The PDK used here is IHP SG13G2 with a modified .lib file: the timing, capacitance and power values were changed, while the .lef, .gds and wire RC files are unchanged. All results below are for the modified .lib, and differ from what the original PDK gives.

### config.mk
export PLATFORM = ihp-sg13g2
export DESIGN_NAME = grey_code_n
export DESIGN_NICKNAME = d
export VERILOG_FILES = /design/src/rtl/grey_code_n.sv
export SDC_FILE = /design/constraint.sdc
export NUM_CORES = 1
export LEC_CHECK = 0
export ABC_AREA = 1
export BUFFER_PORTS_ARGS = -buffer_cell sg13g2_buf_2
export CAP_MARGIN = 20
export CORE_MARGIN = 17
export CORE_UTILIZATION = 29
export CTS_BUF_LIST = sg13g2_buf_16
export DETAILED_ROUTE_END_ITERATION = 8
export GPL_ROUTABILITY_DRIVEN = 0
export GPL_TIMING_DRIVEN = 1
export LIB_FILES = /design/modified/sg13g2_stdcell_typ_1p20V_25C.lib
export PLACE_DENSITY_LB_ADDON = 0.15
export SLEW_MARGIN = 20
export SYNTH_ARGS = -nofsm -noshare
export SYNTH_HDL_FRONTEND = slang
export SYNTH_SLANG_ARGS = --single-unit
### constraint.sdc
create_clock -name clk -period 1.1 [get_ports clk]
set_clock_uncertainty 0.1 [all_clocks]
set_input_delay 0.11 -clock clk [delete_from_list [all_inputs] [get_ports clk]]
set_output_delay 0.11 -clock clk [all_outputs]
set_load 0.1 [all_outputs]
### src/rtl/grey_code_n.sv
// Gray-code up/down counter driven by asynchronous edge requests, with
// synchronous load, wrap/saturate ends and a post-reset hold window.
module grey_code_n #(
  parameter int WIDTH       = 6,
  parameter int SYNC_STAGES = 3,
  parameter bit WRAP        = 1'b1
) (
  input  logic             clk,
  input  logic             rst,
  input  logic             incr,
  input  logic             decr,
  input  logic             load,
  input  logic [WIDTH-1:0] load_val,
  output logic [WIDTH-1:0] grey,
  output logic [WIDTH-1:0] bin,
  output logic             step,
  output logic             at_max,
  output logic             at_min
);

  localparam logic [WIDTH-1:0] MAX_VAL = '1;
  localparam logic [WIDTH-1:0] ONE     = {{(WIDTH-1){1'b0}}, 1'b1};
  localparam logic [WIDTH-1:0] DN_RST  = {1'b1, {(WIDTH-1){1'b0}}};
  localparam logic [3:0]       HOLD_CYCLES = 4'd8;

  function automatic logic [WIDTH-1:0] to_gray(input logic [WIDTH-1:0] b);
    return b ^ (b >> 1);
  endfunction

  logic [3:0]             hold_q;
  logic                   hold_active;
  logic [SYNC_STAGES:0]   incr_sync_q, decr_sync_q;
  logic                   incr_req, decr_req;
  logic [WIDTH-1:0]       bin_q, bin_d, grey_q, grey_d;
  logic [WIDTH-1:0]       up_grey_q, up_grey_d, dn_grey_q, dn_grey_d;
  logic                   step_q, step_d, at_max_q, at_max_d, at_min_q, at_min_d;

  assign hold_active = (hold_q != HOLD_CYCLES);

  // NOTE: sequential state uses non-blocking assignments so every flop samples pre-edge values.
  always_ff @(posedge clk or negedge rst) begin
    if (!rst) begin
      hold_q <= 4'd0;
    end else if (hold_active) begin
      hold_q <= hold_q + 4'd1;
    end
  end

  // Top bit of each chain is the edge-detect flop; the chains stay cleared while holding.
  always_ff @(posedge clk or negedge rst) begin
    if (!rst) begin
      incr_sync_q <= '0;
      decr_sync_q <= '0;
    end else if (hold_active) begin
      incr_sync_q <= '0;
      decr_sync_q <= '0;
    end else begin
      incr_sync_q <= {incr_sync_q[SYNC_STAGES-1:0], incr};
      decr_sync_q <= {decr_sync_q[SYNC_STAGES-1:0], decr};
    end
  end

  assign incr_req = incr_sync_q[SYNC_STAGES-1] & ~incr_sync_q[SYNC_STAGES];
  assign decr_req = decr_sync_q[SYNC_STAGES-1] & ~decr_sync_q[SYNC_STAGES];

  // NOTE: every comb output gets a default first so no latch is inferred.
  always_comb begin
    bin_d  = bin_q;
    grey_d = grey_q;
    step_d = 1'b0;
    if (!hold_active) begin
      if (load) begin
        bin_d  = load_val;
        grey_d = to_gray(load_val);
      end else if (incr_req && decr_req) begin
        bin_d = bin_q;
      end else if (incr_req) begin
        if (WRAP || (bin_q != MAX_VAL)) begin
          bin_d  = bin_q + ONE;
          grey_d = up_grey_q;
          step_d = 1'b1;
        end
      end else if (decr_req) begin
        if (WRAP || (bin_q != '0)) begin
          bin_d  = bin_q - ONE;
          grey_d = dn_grey_q;
          step_d = 1'b1;
        end
      end
    end
    up_grey_d = to_gray(bin_d + ONE);
    dn_grey_d = to_gray(bin_d - ONE);
    at_max_d  = (bin_d == MAX_VAL);
    at_min_d  = (bin_d == '0);
  end

  always_ff @(posedge clk or negedge rst) begin
    if (!rst) begin
      bin_q     <= '0;
      grey_q    <= '0;
      up_grey_q <= ONE;
      dn_grey_q <= DN_RST;
      step_q    <= 1'b0;
      at_max_q  <= 1'b0;
      at_min_q  <= 1'b1;
    end else begin
      bin_q     <= bin_d;
      grey_q    <= grey_d;
      up_grey_q <= up_grey_d;
      dn_grey_q <= dn_grey_d;
      step_q    <= step_d;
      at_max_q  <= at_max_d;
      at_min_q  <= at_min_d;
    end
  end

  assign grey   = grey_q;
  assign bin    = bin_q;
  assign step   = step_q;
  assign at_max = at_max_q;
  assign at_min = at_min_q;

endmodule

### ihp-sg13g2_excerpts/config.mk
# From ihp-sg13g2/config.mk (excerpt)
# A value set with ?= is a default, which the design's own settings replace.
export DONT_USE_CELLS += \
sg13g2_lgcp_1 \
sg13g2_sighold \
sg13g2_slgcp_1 \
sg13g2_dfrbp_2
export MIN_ROUTING_LAYER    ?= Metal2
export MAX_ROUTING_LAYER    ?= Metal5
### ihp-sg13g2_excerpts/tech.lef
# From ihp-sg13g2/lef/sg13g2_tech.lef (excerpt)
LAYER Metal1
  TYPE ROUTING ;
  DIRECTION HORIZONTAL ;
  PITCH 0.42 ;
  WIDTH 0.16 ;
END Metal1
LAYER Metal2
  TYPE ROUTING ;
  DIRECTION VERTICAL ;
  PITCH 0.48 ;
  WIDTH 0.20 ;
END Metal2
LAYER Metal3
  TYPE ROUTING ;
  DIRECTION HORIZONTAL ;
  PITCH 0.42 ;
  WIDTH 0.20 ;
END Metal3
LAYER Metal4
  TYPE ROUTING ;
  DIRECTION VERTICAL ;
  PITCH 0.48 ;
  WIDTH 0.20 ;
END Metal4
LAYER Metal5
  TYPE ROUTING ;
  DIRECTION HORIZONTAL ;
  PITCH 0.42 ;
  WIDTH 0.20 ;
END Metal5
# From ihp-sg13g2/lef/sg13g2_stdcell.lef (excerpt)
SITE CoreSite
  CLASS CORE ;
  SIZE 0.48 BY 3.78 ;
END CoreSite
### ihp-sg13g2_excerpts/setRC.tcl
# From ihp-sg13g2/setRC.tcl (excerpt)
# kohm/um and pF/um, for estimates until the routed wires are extracted.
set_layer_rc -layer Metal2 -resistance 2.53519E-03 -capacitance 1.69121E-04
set_layer_rc -layer Metal3 -resistance 1.54329E-03 -capacitance 1.82832E-04
set_layer_rc -layer Metal4 -resistance 6.31424E-04 -capacitance 1.66454E-04
set_layer_rc -layer Metal5 -resistance 6.84051E-04 -capacitance 8.57431E-05
set_wire_rc -signal -resistance 2.07259E-03 -capacitance 1.73072E-04
set_wire_rc -clock -resistance 2.48603E-03 -capacitance 1.44812E-04
### ihp-sg13g2_excerpts/modified/cells.lib
/* Modified .lib (not the original IHP SG13G2 values) */
/* An excerpt, not the whole library; the values are the modified ones that the flow read. Cells:
   for some kinds of gate, the type with the most instances after synthesis of the first run. Some
   cells of the worst setup path after layout of the first run are included. Some of that path's
   arcs have their delay table, with only the index points near the path's slews and loads. Of an
   arc's conditions, only those that set its delay on the path are kept. Further tables are
   examples, with their first few index points only. Everything else is left out. */
/* /design/modified/sg13g2_stdcell_typ_1p20V_25C.lib (modified) */
library (sg13g2_stdcell_typ_1p20V_25C) {
  delay_model : table_lookup;
  capacitive_load_unit (1,pf);
  leakage_power_unit : "1pW";
  time_unit : "1ns";
  voltage_unit : "1V";
  nom_voltage : 1.2;
  power_lut_template (POWER_7x7ds1) {
    variable_1 : input_transition_time;
    variable_2 : total_output_net_capacitance;
  }
  lu_table_template (TIMING_DELAY_7x7ds1) {
    variable_1 : input_net_transition;
    variable_2 : total_output_net_capacitance;
  }
  power_lut_template (passive_POWER_7x1ds1) {
    variable_1 : input_transition_time;
  }
  cell (sg13g2_a21oi_1) {
    area : 9.072;
    cell_leakage_power : 59.528;
    pin (Y) {
      direction : "output";
      function : "!((A1*A2)+B1)";
    }
    pin (A1) {
      direction : "input";
      capacitance : 0.00295364;
    }
    pin (A2) {
      direction : "input";
      capacitance : 0.0029885;
    }
    pin (B1) {
      direction : "input";
      capacitance : 0.00282072;
    }
  }
  cell (sg13g2_a21oi_2) {
    area : 14.5152;
    pin (Y) {
      direction : "output";
      function : "!((A1*A2)+B1)";
      timing () {
        related_pin : "A2";
        timing_sense : negative_unate;
        timing_type : combinational;
        cell_rise (TIMING_DELAY_7x7ds1) {
          index_1 ("0.0186, 0.0966");
          index_2 ("0.001, 0.0468");
          values ( \
            "0.0428361, 0.156007", \
            "0.0659808, 0.183839" \
          );
        }
      }
    }
    pin (A1) {
      direction : "input";
      capacitance : 0.00569678;
    }
    pin (A2) {
      direction : "input";
      capacitance : 0.00595867;
    }
    pin (B1) {
      direction : "input";
      capacitance : 0.00552731;
    }
  }
  cell (sg13g2_buf_1) {
    area : 7.2576;
    cell_leakage_power : 43.0236;
    pin (X) {
      direction : "output";
      function : "A";
    }
    pin (A) {
      direction : "input";
      capacitance : 0.00215022;
    }
  }
  cell (sg13g2_buf_2) {
    area : 9.072;
    pin (X) {
      direction : "output";
      function : "A";
      timing () {
        related_pin : "A";
        timing_sense : positive_unate;
        timing_type : combinational;
        cell_rise (TIMING_DELAY_7x7ds1) {
          index_1 ("0.0966, 0.174, 0.3294");
          index_2 ("0.001, 0.0468, 0.078");
          values ( \
            "0.0972487, 0.171312, 0.216778", \
            "0.122442, 0.198046, 0.243582", \
            "0.158904, 0.238906, 0.2837" \
          );
        }
      }
    }
    pin (A) {
      direction : "input";
      capacitance : 0.0024883;
    }
  }
  cell (sg13g2_dfrbpq_1) {
    area : 48.9888;
    cell_leakage_power : 428.833;
    pin (Q) {
      direction : "output";
      function : "IQ";
    }
    pin (CLK) {
      direction : "input";
      capacitance : 0.0026312;
      internal_power () {
        rise_power (passive_POWER_7x1ds1) {
          index_1 ("0.0186, 0.0966, 0.174");
          values ( \
            "0.010384, 0.0100209, 0.0100457" \
          );
        }
      }
    }
    pin (D) {
      direction : "input";
      capacitance : 0.00134864;
    }
    pin (RESET_B) {
      direction : "input";
      capacitance : 0.00483233;
    }
    ff (IQ,IQN) {
      clear : "RESET_B'";
      clocked_on : "CLK";
      next_state : "D";
    }
  }
  cell (sg13g2_dfrbpq_2) {
    area : 50.8032;
    pin (Q) {
      direction : "output";
      function : "IQ";
      timing () {
        related_pin : "CLK";
        timing_sense : non_unate;
        timing_type : rising_edge;
        cell_fall (TIMING_DELAY_7x7ds1) {
          index_1 ("0.0186, 0.0966, 0.174");
          index_2 ("0.001, 0.0468");
          values ( \
            "0.135105, 0.185627", \
            "0.165542, 0.216006", \
            "0.186047, 0.236507" \
          );
        }
      }
    }
    pin (CLK) {
      direction : "input";
      capacitance : 0.00264011;
    }
    pin (D) {
      direction : "input";
      capacitance : 0.00135212;
    }
    pin (RESET_B) {
      direction : "input";
      capacitance : 0.00487418;
    }
    ff (IQ,IQN) {
      clear : "RESET_B'";
      clocked_on : "CLK";
      next_state : "D";
    }
  }
  cell (sg13g2_inv_1) {
    area : 5.4432;
    cell_leakage_power : 27.7214;
    pin (Y) {
      direction : "output";
      function : "!(A)";
      timing () {
        related_pin : "A";
        timing_sense : negative_unate;
        timing_type : combinational;
        cell_rise (TIMING_DELAY_7x7ds1) {
          index_1 ("0.0966, 0.174");
          index_2 ("0.001, 0.0234, 0.039");
          values ( \
            "0.0338584, 0.108272, 0.146491", \
            "0.0420404, 0.136876, 0.179551" \
          );
        }
      }
      internal_power () {
        related_pin : "A";
        rise_power (POWER_7x7ds1) {
          index_1 ("0.0186, 0.0966");
          index_2 ("0.001, 0.0234");
          values ( \
            "0.00242939, 0.00312405", \
            "0.00242867, 0.00273736" \
          );
        }
      }
    }
    pin (A) {
      direction : "input";
      capacitance : 0.00286745;
    }
  }
  cell (sg13g2_mux2_1) {
    area : 18.144;
    cell_leakage_power : 179.827;
    pin (X) {
      direction : "output";
      function : "(!S*A0)+(S*A1)";
      timing () {
        related_pin : "A0";
        timing_sense : positive_unate;
        timing_type : combinational;
        cell_rise (TIMING_DELAY_7x7ds1) {
          index_1 ("0.0186, 0.0966, 0.174");
          index_2 ("0.001, 0.0234");
          values ( \
            "0.0964255, 0.182619", \
            "0.13977, 0.226369", \
            "0.169266, 0.256955" \
          );
        }
      }
    }
    pin (A0) {
      direction : "input";
      capacitance : 0.00308641;
    }
    pin (A1) {
      direction : "input";
      capacitance : 0.00320192;
    }
    pin (S) {
      direction : "input";
      capacitance : 0.00560584;
    }
  }
  cell (sg13g2_nand2_1) {
    area : 7.2576;
    cell_leakage_power : 51.1847;
    pin (Y) {
      direction : "output";
      function : "!(A*B)";
      internal_power () {
        related_pin : "B";
        rise_power (POWER_7x7ds1) {
          index_1 ("0.0186, 0.0966");
          index_2 ("0.001, 0.0234");
          values ( \
            "0.00187979, 0.00202197", \
            "0.00173278, 0.00189078" \
          );
        }
      }
    }
    pin (A) {
      direction : "input";
      capacitance : 0.00288593;
    }
    pin (B) {
      direction : "input";
      capacitance : 0.00297812;
    }
  }
  cell (sg13g2_nand3_1) {
    area : 9.072;
    pin (Y) {
      direction : "output";
      function : "!(A*B*C)";
      timing () {
        related_pin : "C";
        timing_sense : negative_unate;
        timing_type : combinational;
        cell_fall (TIMING_DELAY_7x7ds1) {
          index_1 ("0.0186, 0.0966");
          index_2 ("0.001, 0.0234, 0.039");
          values ( \
            "0.0531505, 0.179037, 0.265462", \
            "0.0770904, 0.2081, 0.294988" \
          );
        }
      }
    }
    pin (A) {
      direction : "input";
      capacitance : 0.00287977;
    }
    pin (B) {
      direction : "input";
      capacitance : 0.00300949;
    }
    pin (C) {
      direction : "input";
      capacitance : 0.00297917;
    }
  }
  cell (sg13g2_nor2_1) {
    area : 7.2576;
    cell_leakage_power : 63.0219;
    pin (Y) {
      direction : "output";
      function : "!(A+B)";
      timing () {
        related_pin : "A";
        timing_sense : negative_unate;
        timing_type : combinational;
        cell_rise (TIMING_DELAY_7x7ds1) {
          index_1 ("0.0186, 0.0966, 0.174");
          index_2 ("0.001, 0.0234, 0.039");
          values ( \
            "0.0583076, 0.240355, 0.365147", \
            "0.0911987, 0.283616, 0.408828", \
            "0.109071, 0.321362, 0.448172" \
          );
        }
      }
    }
    pin (A) {
      direction : "input";
      capacitance : 0.00307109;
    }
    pin (B) {
      direction : "input";
      capacitance : 0.00294825;
    }
  }
  cell (sg13g2_o21ai_1) {
    area : 9.072;
    cell_leakage_power : 83.5824;
    pin (Y) {
      direction : "output";
      function : "!((A1+A2)*B1)";
      timing () {
        related_pin : "A1";
        timing_sense : negative_unate;
        timing_type : combinational;
        cell_rise (TIMING_DELAY_7x7ds1) {
          index_1 ("0.0186, 0.0966, 0.174");
          index_2 ("0.001, 0.0234");
          values ( \
            "0.0594889, 0.199028", \
            "0.08486, 0.227868", \
            "0.101357, 0.252551" \
          );
        }
      }
    }
    pin (A1) {
      direction : "input";
      capacitance : 0.003911;
    }
    pin (A2) {
      direction : "input";
      capacitance : 0.0038751;
    }
    pin (B1) {
      direction : "input";
      capacitance : 0.00372317;
    }
  }
  cell (sg13g2_or2_1) {
    area : 9.072;
    cell_leakage_power : 44.809;
    pin (X) {
      direction : "output";
      function : "(A+B)";
      timing () {
        related_pin : "A";
        timing_sense : positive_unate;
        timing_type : combinational;
        cell_rise (TIMING_DELAY_7x7ds1) {
          index_1 ("0.0186, 0.0966");
          index_2 ("0.001, 0.0234");
          values ( \
            "0.0603124, 0.130905", \
            "0.100078, 0.17123" \
          );
        }
      }
    }
    pin (A) {
      direction : "input";
      capacitance : 0.00311063;
    }
    pin (B) {
      direction : "input";
      capacitance : 0.00289437;
    }
  }
  cell (sg13g2_xnor2_1) {
    area : 14.5152;
    cell_leakage_power : 111.017;
    pin (Y) {
      direction : "output";
      function : "!(A^B)";
    }
    pin (A) {
      direction : "input";
      capacitance : 0.00483474;
    }
    pin (B) {
      direction : "input";
      capacitance : 0.00437595;
    }
  }
  cell (sg13g2_xor2_1) {
    area : 14.5152;
    pin (X) {
      direction : "output";
      function : "(A^B)";
      timing () {
        related_pin : "B";
        timing_sense : positive_unate;
        timing_type : combinational;
        when : "!A";
        cell_rise (TIMING_DELAY_7x7ds1) {
          index_1 ("0.0186, 0.0966");
          index_2 ("0.001, 0.0234");
          values ( \
            "0.0950707, 0.258251", \
            "0.134844, 0.300782" \
          );
        }
      }
    }
    pin (A) {
      direction : "input";
      capacitance : 0.00494093;
    }
    pin (B) {
      direction : "input";
      capacitance : 0.00441662;
    }
  }
}
(results with the modified .lib)
Word level (Yosys, flattened, before mapping)
Index checks and enable logic that the tools add are counted.
- bitwise operators: 8
- add/sub/neg operators: 5
- equal/unequal tests: 3
- muxes and demuxes: 16
- reduce and logical (&&, ||, !) cells: 4
- operators with widths (kind ; number):
    $mux W6 ; 9
    $xor A6 B5 Y6 ; 3
    $add A6 B1 Y6 const B ; 2
    $sub A6 B1 Y6 const B ; 2
    $mux W4 ; 2
    $eq A6 B6 Y1 const B ; 1
    $logic_not A6 Y1 ; 1
    $mux W1 ; 5
    $add A4 B1 Y4 const B ; 1
    $ne A4 B4 Y1 const B ; 1
    $not A1 Y1 ; 3
    $reduce_and A3 Y1 ; 1
    $reduce_bool A3 Y1 ; 1
    $and A1 B1 Y1 ; 2
    $ne A2 B2 Y1 const B ; 1
    $logic_and A1 B1 Y1 ; 1
- output and inout bits: 15
- flip-flop bits (word level): 39
- word-level logic and storage cells: 46
- input port bits: 11

Longest topological paths before layout
Gate-level depths: netlist of the first run.
- word-level depth: 9
- gate-level depth with buffers: 15
- gate-level depth less buffers: 15

Worst setup path after synthesis of the first run
No wires, ideal clock.
- path kind: register -> register
- from: reg bin_q[0] (netlist: bin[0])
- to: reg dn_grey_q[5]
- stages on the path, launching flop included: 12
- arrival: 1224 ps
- period minus slack after synthesis: 1417 ps
- setup time: 93 ps
- required time: 907 ps
- path buffers: 0
- setup slack: -317 ps
- cells stage by stage: dfrbpq_1 inv_1 nand3_1 inv_1 nand4_1 a21oi_1 nor2_1 nand2b_1 a21oi_1 nand2_1 nand2_1 inv_1
- cells in the longest elaborated chain, start to end: 8
- elaborated cells between the ends (all ways): 9
- those cells by class: 3 x add/sub; 5 x mux; 1 x bitwise
- ends and longest elaborated chain (what ; RTL line ; source):
    start, declared ; 34 ; logic [WIDTH-1:0] bin_q, bin_d, grey_q, grey_d;
    start signal, assigned ; 107 ; bin_q <= bin_d;
    $sub A6 B1 Y6 ; 85 ; bin_d = bin_q - ONE;
    $mux W6 ; 83 ; end else if (decr_req) begin
    $mux W6 (*) ; 77 ; end else if (incr_req) begin
    $mux W6 (*) ; 75 ; end else if (incr_req && decr_req) begin
    $mux W6 (*) ; 72 ; if (load) begin
    $mux W6 (*) ; 71 ; if (!hold_active) begin
    net bin_d[5] ; 34 ;
    $sub A6 B1 Y6 (*) ; 92 ; dn_grey_d = to_gray(bin_d - ONE);
    $xor A6 B5 Y6 (*) ; 27 ; return b ^ (b >> 1);
    end signal, assigned ; 110 ; dn_grey_q <= dn_grey_d;
    end, declared ; 35 ; logic [WIDTH-1:0] up_grey_q, up_grey_d, dn_grey_q, dn_grey_d;
The timed path passes the listed nets; every way through them passes the cells marked *.
A chain may end at the register's enable or synchronous reset.

Worst setup path in the final report of the first run
- from: reg bin_q[0] (netlist: bin[0])
- to: reg dn_grey_q[2]
- cells in the longest elaborated chain, start to end: 8
- elaborated cells between the ends (all ways): 9
- those cells by class: 3 x add/sub; 5 x mux; 1 x bitwise
- ends and longest elaborated chain (what ; RTL line):
    $sub A6 B1 Y6 ; 85
    $mux W6 ; 83
    $mux W6 ; 77
    $mux W6 ; 75
    $mux W6 ; 72
    $mux W6 (*) ; 71
    $sub A6 B1 Y6 (*) ; 92
    $xor A6 B5 Y6 (*) ; 27
    net dn_grey_d[2] ; 35
Marks and branches as above.

The excerpt's cells in the synthesized netlist of the first run
- cells by type (library cell ; number ; total area (µm²)):
    nand2_1 ; 58 ; 420.9
    inv_1 ; 44 ; 239.5
    dfrbpq_1 ; 38 ; 1861.6
    a21oi_1 ; 19 ; 172.4
    nand3_1 ; 18 ; 163.3
    nor2_1 ; 11 ; 79.8
    o21ai_1 ; 8 ; 72.6
    xnor2_1 ; 5 ; 72.6
    buf_1 ; 4 ; 29.0
    a21oi_2 ; 3 ; 43.5
    mux2_1 ; 2 ; 36.3
    xor2_1 ; 2 ; 29.0
    or2_1 ; 2 ; 18.1
    types not in the excerpt (10) ; 33 ; 342.7
    total ; 247 ; 3581.4

Cell delays on the worst setup path of the routed design of the first run
Loads are pin plus wire capacitance. Wire resistance can move a delay away from a plain table lookup.
- path kind: register -> register
- clock arrival at the launching flip-flop: 0.1626 ns
- arc by arc (library cell ; timing arc ; edges ; input wire delay (ns) ; slew at the input (ns) ; fanout ; load (pF) ; arc delay (ns) ; arrival at the output (ns)):
    dfrbpq_2 ; CLK to Q ; rise to fall ; 0.0000 ; 0.0212 ; 4 ; 0.0162 ; 0.1528 ; 0.3154
    inv_2 ; A to Y ; fall to rise ; 0.0002 ; 0.0305 ; 2 ; 0.0071 ; 0.0252 ; 0.3407
    nand3_1 ; C to Y ; rise to fall ; 0.0000 ; 0.0198 ; 3 ; 0.0112 ; 0.1110 ; 0.4518
    inv_1 ; A to Y ; fall to rise ; 0.0001 ; 0.1081 ; 2 ; 0.0133 ; 0.0776 ; 0.5296
    nand3_1 ; A to Y ; rise to fall ; 0.0001 ; 0.0648 ; 2 ; 0.0064 ; 0.0869 ; 0.6166
    buf_1 ; A to X ; fall to fall ; 0.0000 ; 0.0756 ; 1 ; 0.0087 ; 0.0997 ; 0.7163
    a21oi_2 ; A1 to Y ; fall to rise ; 0.0001 ; 0.0385 ; 2 ; 0.0080 ; 0.0587 ; 0.7751
    nand2b_1 ; A_N to Y ; rise to rise ; 0.0001 ; 0.0508 ; 1 ; 0.0070 ; 0.0777 ; 0.8529
    nand2_2 ; B to Y ; rise to fall ; 0.0000 ; 0.0414 ; 1 ; 0.0065 ; 0.0493 ; 0.9022
    a21oi_2 ; A2 to Y ; fall to rise ; 0.0000 ; 0.0396 ; 5 ; 0.0261 ; 0.1115 ; 1.0137
    buf_2 ; A to X ; rise to rise ; 0.0006 ; 0.1097 ; 2 ; 0.0102 ; 0.1165 ; 1.1308
    xor2_1 ; B to X ; rise to rise ; 0.0001 ; 0.0368 ; 1 ; 0.0061 ; 0.1418 ; 1.2727
- arrival: 1.2728 ns
- required time: 1.0552 ns
- setup slack: -0.2176 ns

(results with the modified .lib)
==> metrics, run 1 <==
critical setup path kind=reg2reg; achievable clock frequency=0.759 GHz; die width=145 um; Area contributors post-synth=sg13g2_dfrbpq_1, sg13g2_nand2_1, sg13g2_inv_1, sg13g2_a21oi_1, sg13g2_nand3_1; leakage component of the power=0.306 uW; number of buffers added by the clock tree synthesis step=9; max-fanout violation count=0; detail-routed via count per cell=about 5.0; standard cell with the maximum stage delay on the critical path=sg13g2_dfrbpq_2; net switching power=1010 uW; endpoints failing hold=0; number of top-level design ports=26; worst-case clock buffer depth=2; flop and latch count out of synthesis=38; count of maximum capacitance violations=0; kind of end point of the critical path=flop; setup slack of the critical path after layout=-0.218 ns; FF-to-FF Start=bin[0]; total grt overflow=0; wire length on Metal3=approximately 3300 um; clock insertion delay at the later pin of the skew report=0.16 ns; largest net degree at the start of global routing=9; combinational fraction of design power=between 15 and 20%; final worst path period need=1.32 ns; number of global-route vias before repair=between 1500 and 2000; power density over the cells=875 nW/um^2; CTS tree=done; power share of the sequential group=43.2%; ratio of final minimum period to clock period=120%; HPWL after DPL=5530 um; Yosys warning count=1; Worst setup endpoint=dn_grey_q[2]; result of the run=finished, violations left; drt pass-1 iters=4; violations in the final reports=setup timing; area enclosed by the die boundary=21100 sq um; area of all placed cells without fillers=between 5000 and 6000 sq um; deepest level of the CTS H-tree=3; relative slew slack=91.1%; area fraction of the dominant cell type after synthesis=52.0%; Final Net Count=382; share of layout cells above drive strength 1=28.0%; Clk network pwr share=39.2%; worst-case vdd ir drop=0.00873 V; sequential-to-total area share from yosys stat=52.0%; Post-Place Cell Area=4340 sq um; number of diodes=0; maximum fanout encountered on the critical timing path=5; routed length on Metal4=121 um; overall via count from detail_route=1881; number of pins exceeding their max-slew limit in the final report=0; synthesized area per cell=14.5 sq um; DRC viols=0; Port Buffer Count=25; average wire per cell in the routed design=19.7 um; CTS Sinks=38; clock tree root driver cell=sg13g2_buf_16; chain of cells forming the critical path=inv_2, nand3_1, inv_1, nand3_1, buf_1, a21oi_2, nand2b_1, nand2_2, a21oi_2, buf_2, xor2_1; Mapped Area=3580 sq um; net switching fraction of the power=22.3%; launching element of the worst setup path=bin[0]; reg2reg path depth=11; commonest cells in the netlist=sg13g2_nand2_1, sg13g2_inv_1, sg13g2_dfrbpq_1; Data arrival, critical path=around 1.3 ns; path type of the worst min-delay path=in2async; final-layout fill cell count=726; post-synth cell types=23; Area Overhead vs Synth=44.8%; antenna-violating nets left=0; global-route usage over all layers=just over 5%; initial drt markers=99; worst hold-check slack=around 0.047 ns; register-to-register setup slack=-0.22 ns; most common flop cell mapped by yosys=sg13g2_dfrbpq_1; first-pass GRT wire length=11900 um; internal power consumption=between 3000 and 4000 uW; tapcell count=0; Finish-stage setup viols=19; number of cells produced by synthesis=247; actual slew at the worst max-slew pin=roughly 0.22 ns; setup repair after global routing missed its margin=true; Crit path required time=1.06 ns; endpoint of the most critical register-to-register path=dn_grey_q[2]; Startpoint Class=flop; antenna violations before repair=0; count leader, synth=sg13g2_nand2_1; number of standard-cell rows in the floorplan=28; drt total wl=7380 um; Core Area=11700 sq um; clock-pin slew reported for the worst setup and hold paths after clock tree synthesis=~0.020 ns; Die Ht=145 um; effective utilization at floorplan=a little under a third; post-route Metal2 wirelength=3960 um; biggest cell delay along the critical path=0.15 ns; number of nets in the synthesized netlist=258; dominant cell type by area after synthesis=sg13g2_dfrbpq_1
## sequential cells by signal, indices dropped and copies added (netlist names), 4 cells and up
register / count
incr_sync_q: 4
hold_q: 4
dn_grey_q: 5
decr_sync_q: 4
bin: 6
grey: 6
up_grey_q: 6
## worst min path at each step
stage / cells past startpoint / start / slack [ns] / endpoint
final: 1 / rst / 0.05 / decr_sync_q[3]
after global routing: 1 / rst / 0.04 / decr_sync_q[3]
after CTS: 1 / rst / 0.04 / decr_sync_q[3]
after detailed placement: 2 / decr_sync_q[0] / 0.10 / decr_sync_q[1]
after global placement: 2 / incr_sync_q[0] / 0.1 / incr_sync_q[1]
after floorplan: 2 / decr / 0.08 / decr_sync_q[0]
## logic make-up after synthesis
| family | Yosys count | synth area share (%) |
|---|---|---|
| AOI/OAI and AO/OA | 38 | 10.6 |
| xor gates and xnor gates | 7 | 2.84 |
| buffers and inverters | 53 | 8.92 |
| DFF | 38 | 52.0 |
| muxes | 2 | 1.01 |
| and+or+nand+nor | 109 | 24.7 |
## per-stage QoR
stage	total power [uW]	setup TNS, ns	std cells	worst slack [ns]	util [%]
after floorplan	2460	-1.19	247	-0.148	-
after global placement	2690	-2.18	332	-0.188	37.1
after detailed placement	2690	-2.29	332	-0.187	37.1
after CTS	4520	-1.86	367	-0.172	42.8
after global routing	4700	-4.70	375	-0.340	44.4
final	4540	-2.32	375	-0.218	44.4
## timing repair
item / in CTS / in global routing
cloned: 0 / 0
pin swaps: 17 / 15
resized for setup: 18 / 28
hold endpoints to repair: 2 / 0
setup endpoints to repair: 19 / 32
hold buffers: 2 / 0
setup buffers: 19 / 12
## worst max-delay path, delay by kind of cell, from the launching register on
family	cells	cell delay [ns]
AO/OA/AOI/OAI	2	0.17
XOR/XNOR	1	0.14
buffers and inverters	4	0.33
flip-flops	1	0.15
AND/OR/NAND/NOR	4	0.33
## routing by layer
| metal | up-vias | part of all wire (%) | track usage (%) |
|---|---|---|---|
| Metal4 | 2 | 1.6 | 0 |
| Metal5 | - | 0.095 | 0 |
| Metal1 | 1056 | - | - |
| Metal2 | 802 | 54 | 12.4 |
| Metal3 | 21 | 45 | 8.56 |
## layout make-up
cell class | instances | area (sq um) | share of cell area (%)
clock buffer | 9 | 408 | 7.87
clock inverter | 6 | 32.7 | 0.630
inverter | 48 | 301 | 5.81
multi-input combinational | 156 | 1510 | 29.0
sequential | 38 | 1870 | 36.1
timing repair buffer | 118 | 1070 | 20.5
## power by group through the flow
stage	combinational (uW)	clock, uW	sequential [uW]
2_1_floorplan	281	0	2180
3_3_place_gp	726	0	1970
3_5_place_dp	724	0	1970
4_1_cts	760	1810	1960
5_1_grt	866	1860	1970
6_report	795	1780	1960
## cells in the final DEF, fill, tap and decap left out, types with 3 or more instances in the layout
master and instances:
sg13g2_a22oi_1 6, sg13g2_nor2_1 5, sg13g2_buf_1 74, sg13g2_inv_4 3, sg13g2_nand2_2 21, sg13g2_buf_2 35, sg13g2_nand3_1 18, sg13g2_a21oi_2 9
sg13g2_nand2_1 45, sg13g2_xnor2_1 5, sg13g2_nor2_2 7, sg13g2_a21oi_1 13, sg13g2_buf_8 5, sg13g2_inv_2 6, sg13g2_inv_1 44, sg13g2_buf_16 10
sg13g2_nand2b_1 8, sg13g2_dfrbpq_1 32, sg13g2_dfrbpq_2 6, sg13g2_o21ai_1 8
No activity file was read; power rests on OpenSTA's default activity.
==> run 2, diff against run 1 <==
==> constraint.sdc (replaced) <==
create_clock -name clk -period 1.1 [get_ports clk]
set_clock_uncertainty 0.1 [all_clocks]
set_input_delay 0 -clock clk [delete_from_list [all_inputs] [get_ports clk]]
set_output_delay 0 -clock clk [all_outputs]
set_load 0.1 [all_outputs]
(results with the modified .lib)
==> metrics, run 2 (synthesis results as in run 1) <==
clock insertion delay at the later pin of the skew report=between 0.15 and 0.2 ns; ratio of final minimum period to clock period=117%; overall via count from detail_route=between 1500 and 2000; chain of cells forming the critical path=inv_1, nand3_1, inv_1, nand3_1, nand2_2, nand2b_1, nand2_1, nand2_2, a21oi_2, buf_1, or2_1, xnor2_1; actual slew at the worst max-slew pin=about 0.23 ns; Crit path required time=1.06 ns; path type of the worst min-delay path=in2reg; setup slack of the critical path after layout=-0.188 ns; number of global-route vias before repair=1894; kind of end point of the critical path=flop; critical setup path kind=reg2reg; antenna-violating nets left=0; CP top delay family=simple AND/OR/NAND/NOR gates; post-route Metal2 wirelength=3820 um; largest net degree at the start of global routing=9; max-fanout violation count=0; number of pins exceeding their max-slew limit in the final report=0; Register Area=1870 sq um; leakage component of the power=just over 0.3 uW; global-route usage over all layers=5.10%; standard cell with the maximum stage delay on the critical path=sg13g2_dfrbpq_1; Die Ht=around 150 um; endpoints failing hold=0; clock tree root driver cell=sg13g2_buf_16; drt total wl=7240 um; routed length on Metal4=39 um; violations in the final reports=setup timing; total grt overflow=0; Data arrival, critical path=1.25 ns; antenna violations before repair=0; final core area utilization=44.1%; final worst path period need=1.29 ns; Port Buffer Count=25; worst-case clock buffer depth=2; worst-case vdd ir drop=0.0143 V; number of buffers added by the clock tree synthesis step=9; setup repair after global routing missed its margin=true; final-layout fill cell count=739; Startpoint Class=flop; number of diodes=0; detail-routed via count per cell=5.02; Total Neg Setup Slack=-1.99 ns; deepest level of the CTS H-tree=3; power density over the cells=883 nW/um^2; maximum fanout encountered on the critical timing path=4; CTS tree=done; Finish-stage setup viols=15; drt pass-1 iters=4; relative slew slack=about nine tenths; Final Net Count=368; crit path buf inv count=3; most frequent cells in the layout=sg13g2_buf_1, sg13g2_inv_1, sg13g2_nand2_1; achievable clock frequency=between 0.7 and 0.8 GHz; count of maximum capacitance violations=0; cell total after placement=326; number of top-level design ports=26; die width=around 150 um; HPWL after DPL=between 5000 and 6000 um; share of layout cells above drive strength 1=a little under a third; clock-pin slew reported for the worst setup and hold paths after clock tree synthesis=0.02 ns; area enclosed by the die boundary=21100 sq um; tapcell count=0; wire length on Metal3=roughly 3400 um; initial drt markers=77; result of the run=finished, violations left; Core Area=roughly 12000 sq um; Area Overhead vs Synth=43.9%; average wire per cell in the routed design=~20 um; effective utilization at floorplan=30.7%; first-pass GRT wire length=11800 um; post-layout instance count excluding filler cells=362; most frequent standard cell in the layout excluding fill and tap cells=sg13g2_buf_1; number of standard-cell rows in the floorplan=28; combined area of the multi-input logic cells=roughly 1500 sq um; CTS Sinks=38; biggest cell delay along the critical path=0.13 ns; DRC viols=0
## run 2: changes by cell type in the layout (fill, tap and decap cells not counted), sizes merged
cell,previous run,this run
inv,54,55
buf,125,106
dlygate4sd3,2,7
## run 2: worst paths after layout
kind / start / to / slack (ns) / depth (start not counted)
setup / recovery: decr_sync_q[3] / up_grey_q[2] / -0.19 / 12
hold / removal: load_val[3] / grey[2] / 0.02 / 4
setup reg to reg: decr_sync_q[3] / up_grey_q[2] / -0.19 / 12
hold reg to reg: incr_sync_q[0] / incr_sync_q[1] / 0.11 / 2
max in group asynchronous: rst / grey[0] / 0.25 / 4
min in group asynchronous: rst / dn_grey_q[5] / 0.33 / 2
## run 2: power by group
| part | switching (uW) | internal (uW) | total (uW) |
|---|---|---|---|
| logic | 503 | 293 | 796 |
| registers | 41.9 | 1920 | 1960 |
| clock network | 471 | 1320 | 1790 |
| total | 1020 | 3530 | 4550 |
## run 2: cell type report
| cell class | instances | share of cell area, % |
|---|---|---|
| flip-flops and latches | 38 | 36.3 |
| multi-input cells | 156 | 29.6 |
| repair buffers | 104 | 19.5 |
| clock buffers | 9 | 7.92 |
| inverters | 48 | 5.88 |
| clock inverters | 7 | 0.739 |
## run 2: worst min-delay path, delay by kind of cell
family / cells / cell delay, ns
AO/OA/AOI/OAI: 3 / 0.18
buffers and inverters: 1 / 0.08
## run 2: repair_timing
| item | in CTS | in global routing |
|---|---|---|
| setup buffers | 11 | 10 |
| gates cloned | 0 | 0 |
| gates resized for setup | 25 | 31 |
| endpoints found under the setup margin | 19 | 30 |
| hold buffers | 7 | 0 |
| pin swaps | 11 | 10 |
| endpoints found under the hold margin | 8 | 0 |
## run 2: through the flow
stage          total power, uW  hold slack [ns]  area, sq um  worst slack [ns]
2_1_floorplan             2460          -0.0298         3610            -0.148
3_3_place_gp              2690           0.0358         4280            -0.212
3_5_place_dp              2680           0.0373         4280            -0.220
4_1_cts                   4560           0.0111         5010            -0.169
5_1_grt                   4720           0.0248         5150            -0.284
6_report                  4550           0.0197         5150            -0.188
## run 2: metal layers
metal / track usage [%] / vias to the layer above / share of wire [%]
Metal1: - / 1030 / -
Metal2: 12.4 / 780 / 53
Metal3: 8.44 / 9 / 47
Metal4: 0 / 0 / 0.54
Metal5: 0 / - / 0
